## src/rtl/simulator_pkg.sv

```systemverilog
// Shared definitions for the simulator block.
//   sim_state_e : 2-bit phase encoding presented on the state output.
package simulator_pkg;

  typedef enum logic [1:0] {
    ST_INIT  = 2'b00,
    ST_RUN   = 2'b01,
    ST_DRAIN = 2'b10,
    ST_DONE  = 2'b11
  } sim_state_e;

endpackage

```

## src/rtl/simulator_cycle_counter.sv

```systemverilog
// Saturating up-counter used as the simulated-cycle index.
//   clk, rst_n : clock, async active-low reset (clears count)
//   en         : advance by one unless already at all-ones
//   clr        : synchronous clear to zero (wins over en)
//   count      : current value
//   at_max     : count is all-ones
module cycle_counter #(
  parameter int WIDTH = 5
) (
  input  logic             clk,
  input  logic             rst_n,
  input  logic             en,
  input  logic             clr,
  output logic [WIDTH-1:0] count,
  output logic             at_max
);

  localparam logic [WIDTH-1:0] ONE = {{(WIDTH-1){1'b0}}, 1'b1};

  assign at_max = &count;

  always_ff @(posedge clk or negedge rst_n) begin
    if (!rst_n)            count <= '0;
    else if (clr)          count <= '0;
    else if (en && !at_max) count <= count + ONE;  // saturate, never wrap
  end

endmodule

```

## src/rtl/simulator.sv

```systemverilog
// Cycle-based simulation sequencer: INIT -> RUN (2^MAX_CYCLE_WIDTH cycles)
// -> DRAIN (one cycle) -> DONE (terminal until reset).
//   clk           : single clock, rising edge
//   reset_n       : async active-low reset, forces INIT / cycle 0
//   state         : current phase (INIT/RUN/DRAIN/DONE), registered
//   current_cycle : current simulated cycle index, registered
module simulator
  import simulator_pkg::*;
#(
  parameter int MAX_CYCLE_WIDTH = 5
) (
  input  logic                       clk,
  input  logic                       reset_n,
  output logic [1:0]                 state,
  output logic [MAX_CYCLE_WIDTH-1:0] current_cycle
);

  sim_state_e state_q, state_d;
  logic       cnt_en, cnt_clr, cnt_max;

  always_ff @(posedge clk or negedge reset_n) begin
    if (!reset_n) state_q <= ST_INIT;
    else          state_q <= state_d;
  end

  always_comb begin
    state_d = state_q;
    cnt_en  = 1'b0;
    cnt_clr = 1'b0;
    case (state_q)
      ST_INIT: begin
        // Counter is held at 0 across the INIT->RUN edge so RUN opens at cycle 0.
        cnt_clr = 1'b1;
        state_d = ST_RUN;
      end
      ST_RUN: begin
        if (cnt_max) state_d = ST_DRAIN;
        else         cnt_en  = 1'b1;
      end
      ST_DRAIN: state_d = ST_DONE;
      ST_DONE:  state_d = ST_DONE;
      default: begin
        cnt_clr = 1'b1;
        state_d = ST_INIT;
      end
    endcase
  end

  cycle_counter #(.WIDTH(MAX_CYCLE_WIDTH)) u_cnt (
    .clk    (clk),
    .rst_n  (reset_n),
    .en     (cnt_en),
    .clr    (cnt_clr),
    .count  (current_cycle),
    .at_max (cnt_max)
  );

  assign state = state_q;

endmodule

```

## config.mk

```make
export PLATFORM = asap7
export DESIGN_NAME = simulator
export DESIGN_NICKNAME = d
export VERILOG_FILES = /design/src/rtl/simulator_pkg.sv /design/src/rtl/simulator_cycle_counter.sv /design/src/rtl/simulator.sv
export SDC_FILE = /design/constraint.sdc
export NUM_CORES = 1
export LEC_CHECK = 0
export BUFFER_PORTS_ARGS = -buffer_cell BUFx4_ASAP7_75t_R
export CORE_AREA = 1 1 5.1 5.3
export CORNER = WC
export DETAILED_ROUTE_END_ITERATION = 16
export DIE_AREA = 0 0 6.1 6.3
export GPL_TIMING_DRIVEN = 0
export HOLD_SLACK_MARGIN = 12.0
export PLACE_DENSITY = 0.6
export SLEW_MARGIN = 20
export SYNTH_ARGS = -nofsm -noshare
export SYNTH_HDL_FRONTEND = slang
export SYNTH_SLANG_ARGS = --single-unit
```

## constraint.sdc

```tcl
# times in ps, capacitances in fF
create_clock -name clk -period 402 [get_ports clk]
set_clock_uncertainty 20 [all_clocks]
set_input_delay 20.1 -clock clk [delete_from_list [all_inputs] [get_ports clk]]
set_output_delay 20.1 -clock clk [all_outputs]
set_load 3 [all_outputs]
```

# Word-level counts from Yosys, hierarchy flattened
# Cells that the tools add are included.
# op_classes
reduce_logical	6
eq_ne	4
addsub	1
n_mux	7
# op_table
cell	count
$mux 5	2
$pmux 2 s3	1
$add 5x1->5 const B	1
$reduce_and 5->1	1
$eq 2x2->1 const B	2
$mux 1	3
$eq 2x1->1 const B	1
$logic_not 2->1	1
$mux 2	1
$ne 2x1->1 const B	1
$reduce_bool 2->1	1
$reduce_or 2->1	1
$logic_and 1x1->1	1
$logic_not 1->1	1
# totals
wordCells	20
reg_bits	7
output_inout_bits	7

# Longest topological paths before layout
# Gate-level depths: netlist (run 1).
# logic_depth
ltp_word	6
mapped_depth	4

# Cells and area by module
# Synthesis (run 1) repeated with hierarchy kept, for this count alone.
# hier_totals
hier_cells	41
area_unflattened_um2	5.599
# by_module_without_submodules
mod	cells_per_inst	area_each_um2	seq_area_each_um2	n_inst
cycle_counter	31	4.228	1.895	1
simulator	10	1.371	0.758	1

# Worst setup path after synthesis (run 1)
# No wires, ideal clock.
# synth_path
kind	register to register
start	register u_cnt.count[1]
end	register u_cnt.count[1]
setup_time_ps	34.2
t_arrival_ps	263.8
stages_incl_launch_ff	4
synth_period_minus_slack_ps	318.1
slack_ps	83.9
t_required_ps	347.8
n_path_buf	0
cell_sequence	DFFASRHQNx1 OR5x1 AOI21x1 OA21x2
# synth_via
elab_chain_len	5
# synth_rtl
item	line	rtl
from (decl)	simulator_cycle_counter.sv:14	output logic [WIDTH-1:0] count,
from (signal assigned)	simulator_cycle_counter.sv:25	else if (en && !at_max) count <= count + ONE;
parallel branches: the longest is 5 deep, another holds $add 5x1->5	-	
# Several ways; the timed one is not identified. The select of a mux whose other input is x is not followed.
# A chain may end at the register's enable or synchronous reset.

# Final worst setup path (run 1)
# layout_path
start	register u_cnt.count[1]
end	register u_cnt.count[2]
# Same word-level chain as after synthesis.

==> flow_summary.json, run 1 <==
{
  "r2r_cells": 3,
  "initial_core_util_pct": 32.0,
  "dieWidth_um": 6.10,
  "cts_root_buffer": "BUFx2",
  "wl_per_cell_um": 1.13,
  "rsz0062_at_grt": "no",
  "nets": 59,
  "die_y_um": 6.30,
  "crit_path_start": "u_cnt.count[1]",
  "clock_path_buffers": 2,
  "yosysUniqueCellTypes": 20,
  "dr_wl_m3_um": 50,
  "grt_pass1_vias": 396,
  "arrival_ps": 339,
  "boundaryPins": 9,
  "hpwl_um": 70.5,
  "power.density_nw_per_um2": 3730,
  "routed_via_density": 4.73,
  "core_area_um2": 16.4,
  "drc": 0,
  "min_path_type": "input pin to asynchronous set/reset pin",
  "clk_pin_slew_ps": 23,
  "seq_area_frac_synth_pct": 50.6,
  "die-area_um2": 38.4,
  "rrSetupSlack_ps": 72,
  "cp-start-kind": "register",
  "status": "complete, no violations",
  "firstDrtPassIters": 1,
  "wl_um": 97,
  "r2r_end": "u_cnt.count[2]",
  "cp-endpoint": "u_cnt.count[2]",
  "synth.largest_area_cell": "DFFASRHQNx1",
  "fin_crit_sh_pct": 82.2,
  "yosysTopAreaCellShare_pct": 50.6,
  "final_common_cell": "BUFx2",
  "grt.overflow.total": 0,
  "cp-end-kind": "register",
  "drive_above_1_share_pct": 39.3,
  "cts_tree": "done",
  "vias": 407,
  "rows": 15,
  "clk_latency_ps": 54,
  "worstMarginPinSlew_ps": 74.5,
  "postPlaceCellArea_um2": 7.20,
  "cap_violations": 0,
  "final_cell_mix": "9 x BUFx2, 8 x BUFx4, 7 x DFFASRHQNx1, 7 x TIEHIx1, 6 x INVx1",
  "finalSetupTns_ps": 0,
  "pre_cts_slack_ps": 71.7,
  "gp_congestion": 0.461,
  "grt_pass1_wl_um": 160,
  "clock-sinks": 7,
  "required_ps": 410,
  "areaGrowthSynthToFinish_pct": 46.9,
  "grt_usage_pct": 3.47,
  "ctsHtreeMaxLevel": 1,
  "rr_startpoint": "u_cnt.count[1]",
  "fin_ws_ps": 71.6,
  "syn_inst": 35,
  "ir_worst_vdd_mv": 1.04,
  "wl_m2_um": 36,
  "drt-initial-drc-count": 0,
  "synth_area_um2": 5.25,
  "clock.fmax_ghz": 3.03,
  "crit_type": "register to register",
  "period_needed_ps": 330,
  "fillers": 105,
  "synth_seq_cells": 7,
  "setup-violations-final": 0,
  "crit_fanout": 5,
  "final_area_um2": 7.71,
  "hold_viol": 0,
  "cts_buffers": 3,
  "p_leak_nw": 83.4,
  "io_buffers": 8,
  "routed-wl-m4_um": 9,
  "max_slew_margin_pct": 76.7,
  "grt_max_degree": 9,
  "synth.area.top_cells": "DFFASRHQNx1 51%, INVx1 5.0%, AOI21x1 4.4%, AOI221x1 3.9%, OA21x2 3.9%",
  "slew_violations": 0,
  "diodes": 0,
  "route.antenna.remaining_nets": 0,
  "avgSynthCellArea_um2": 0.150,
  "ys_warn_count": 1
}
[worst max-delay path, cell delays in order, from the launching register on]
cell	delay [ps]
DFFASRHQNx1	116
OR5x1	107
AOI21x1	26
OA21x2	35
[kinds of logic after synthesis]
group	after synthesis	synth area share (%)
and+or+nand+nor	7	13.9
DFF	7	50.6
AOI/OAI and AO/OA	11	25.8
other	1	0.833
buffers and inverters	9	8.89
[synthesized netlist by cell type (all sizes together)]
master,n
AOI221,1
OR3,1
OR5,1
TIEHI,1
AOI211,1
OA22,1
INV,7
AND3,1
NOR3,1
AO21,3
NAND2,1
AND4,1
AOI21,2
OA21,2
OAI21,1
BUF,2
NOR2,1
DFFASRHQN,7
[worst min path at each step]
stage             from  slack (ps)  cells past startpoint        endpoint
5_1_grt        reset_n          20                      4  u_cnt.count[2]
3_3_place_gp   reset_n           5                      1  u_cnt.count[2]
4_1_cts        reset_n          17                      4  u_cnt.count[2]
2_1_floorplan  reset_n         -28                      0        state[0]
6_report       reset_n          18                      4  u_cnt.count[3]
3_5_place_dp   reset_n           5                      1  u_cnt.count[2]
[repair_timing]
action / CTS / global route
setup buffers: 0 / 0
hold buffers: 3 / 0
endpoints found under the hold margin: 7 / 0
setup endpoints to repair: 0 / 0
gates resized for setup: 0 / 0
[flip-flops by register name, indices dropped and copies added (netlist names)]
signal       cells
u_cnt.count      5
state            2
[metal layers]
metal / vias up / track usage, % / part of all wire (%)
M2: 227 / 6.13 / 37
M6: 0 / 0 / 0
M1: 154 / - / -
M4: 6 / 3.33 / 9.3
M7: - / 0 / 0
M3: 20 / 6.92 / 52
M5: 0 / 0.762 / 1.0
[stage by stage]
step	power [mW]	util, %	std cells	hold WS (ps)
global route	0.0294	47.0	86	19.6
global placement	0.0151	43.9	79	4.67
floorplan	0.0146	-	41	-28.1
CTS	0.0289	47.0	86	17.4
finish	0.0288	47.0	86	18.0
detailed placement	0.0151	43.9	79	4.52
[power breakdown]
part           switching [mW]  internal, mW  leakage, nW
Combinational        0.000757      0.000469         57.9
Clock                 0.00578       0.00778         3.77
Sequential                  0        0.0139         21.7
Total                 0.00654        0.0222         83.4
[final cells by class]
| cell class | count | area, um^2 | share of cell area, % |
|---|---|---|---|
| flip-flops and latches | 7 | 2.65 | 34.4 |
| multi-input cells | 18 | 2.08 | 27.0 |
| repair buffers | 11 | 1.04 | 13.4 |
| well taps | 30 | 0.875 | 11.3 |
| inverters | 7 | 0.321 | 4.16 |
| tie cells | 7 | 0.306 | 3.97 |
| clock buffers | 4 | 0.292 | 3.78 |
| plain buffers | 2 | 0.146 | 1.89 |
No activity file was read; power rests on OpenSTA's default activity.
==> inputs of run 2 (changes only) <==
==> constraint.sdc (replaced) <==
# times in ps, capacitances in fF
create_clock -name clk -period 315 [get_ports clk]
set_clock_uncertainty 20 [all_clocks]
set_input_delay 15.75 -clock clk [delete_from_list [all_inputs] [get_ports clk]]
set_output_delay 15.75 -clock clk [all_outputs]
set_load 3 [all_outputs]
==> run 2 against run 1 <==
Compared with the run above:
- the run now ends with negative setup slack unresolved
- die area stayed put
- final cell count grew 9.3%
- via count increased by 6.9%
- fmax is 4.5% higher
- combinational power grew 30%
- non-clock buffer count up 8
- global-route usage grew 0.29 points
- design area is 8.1% higher
- register-to-register slack got worse by 73 ps
- first-iteration DRC count increased by 9
- sequential power is 28% higher
==> flow_summary.json, run 2 (same netlist as run 1, synthesis figures left out) <==
{
  "crit_type": "register to register",
  "wl_um": 107,
  "dieWidth_um": 6.10,
  "firstDrtPassIters": 2,
  "route.antenna.remaining_nets": 0,
  "power_mw": 0.0366,
  "cp-end-kind": "register",
  "min_path_type": "input pin to asynchronous set/reset pin",
  "cp-start-kind": "register",
  "areaGrowthSynthToFinish_pct": 58.9,
  "regMostFlops": "u_cnt.count",
  "arrival_ps": 341,
  "largest_reg_flops": 5,
  "drt-initial-drc-count": 9,
  "rsz0062_at_grt": "yes",
  "hpwl_um": 72.7,
  "finalSetupTns_ps": -1.21,
  "grt_pass1_vias": 423,
  "p_leak_nw": 104,
  "gp_congestion": 0.477,
  "m3_usage_pct": 7.08,
  "hold_viol": 0,
  "r2r_end": "state[0]",
  "crit_fanout": 5,
  "worstMarginPinSlew_ps": 71.9,
  "grt_max_degree": 9,
  "final_area_um2": 8.34,
  "setup-violations-final": 1,
  "final_core_util_pct": 50.8,
  "diodes": 0,
  "grt_pass1_wl_um": 172,
  "holdWs_ps": 14.8,
  "initial_core_util_pct": 32.0,
  "grt.overflow.total": 0,
  "fin_ws_ps": -1.21,
  "clk_pin_slew_ps": 23,
  "use_m4_pct": 1.72,
  "ir_worst_vdd_mv": 1.29,
  "dp.cells": 79,
  "status": "complete, but fails checks",
  "ctsHtreeMaxLevel": 1,
  "postPlaceCellArea_um2": 7.20,
  "period_needed_ps": 316,
  "grt-busiest-layer": "M2",
  "max_slew_margin_pct": 77.5,
  "rows": 15,
  "cts_tree": "done",
  "die-area_um2": 38.4,
  "clock_path_buffers": 2,
  "grt_usage_pct": 3.76,
  "final_cell_count_no_fill": 94,
  "nets": 67,
  "drive_above_1_share_pct": 46.9,
  "r2r_cells": 3,
  "pre_cts_slack_ps": -15.9,
  "clk_latency_ps": 54,
  "rrSetupSlack_ps": -1,
  "core_area_um2": 16.4,
  "routed_via_density": 4.63,
  "slew_violations": 0,
  "violations": "negative setup slack",
  "rr_startpoint": "u_cnt.count[4]",
  "fin_crit_sh_pct": 100,
  "io_buffers": 8,
  "m2_usage_pct": 7.45,
  "final_common_cell": "BUFx2",
  "clock-sinks": 7,
  "drc": 0,
  "clock.fmax_ghz": 3.16,
  "required_ps": 340,
  "cts_buffers": 3,
  "power.density_nw_per_um2": 4390,
  "final_cell_mix": "15 x BUFx2, 8 x BUFx4, 7 x DFFASRHQNx1, 7 x TIEHIx1, 6 x INVx1",
  "die_y_um": 6.30,
  "boundaryPins": 9,
  "cts_root_buffer": "BUFx2",
  "wl_per_cell_um": 1.14,
  "vias": 435,
  "cap_violations": 0
}
[run 2: cell types whose count changed in the layout (fill, tap and decap cells not counted), sizes merged]
cell,before,now
BUF,17,25
[run 2: how the worst max path moves through the flow]
| stage | from | end | slack [ps] | cells after the start |
|---|---|---|---|---|
| finish | u_cnt.count[4] | state[0] | -1 | 3 |
| global route | u_cnt.count[4] | state[1] | -3 | 3 |
| CTS | u_cnt.count[3] | state[1] | 1 | 3 |
| detailed placement | u_cnt.count[1] | u_cnt.count[2] | -16 | 3 |
| global placement | u_cnt.count[1] | u_cnt.count[2] | -15 | 3 |
| floorplan | u_cnt.count[1] | u_cnt.count[1] | -0.2 | 3 |
[run 2: area by class of cell]
class	instances	area, um^2
tie	7	0.306
tap	30	0.875
buffer	2	0.146
fill	93	8.06
multi-input combinational	18	2.08
clock buffer	4	0.292
inverter	7	0.335
timing repair buffer	19	1.65
sequential	7	2.65
[run 2: what timing repair did]
item,CTS,global route
hold endpoints to repair,7,0
resized for setup,0,2
setup endpoints to repair,3,3
setup buffers,5,3
hold buffers,3,0
pin swaps,1,1
[run 2: critical path, cell delays in order (launching register included)]
cell         delay (ps)
DFFASRHQNx1         101
OR5x1                99
BUFx3                43
OR3x1                44
[run 2: where the power goes]
part	leakage (nW)	internal, mW	total, mW	switching, mW
Clock	3.77	0.00992	0.0172	0.00726
Combinational	78.4	0.000598	0.00166	0.000985
Sequential	21.7	0.0178	0.0178	0
[run 2: layer usage]
metal	vias up	wire length (um)	part of all wire, %
M1	168	-	-
M2	230	40	37
M3	30	52	49
M4	7	9	8.4
M5	0	4	3.7
M6	0	0	0
M7	-	0	0
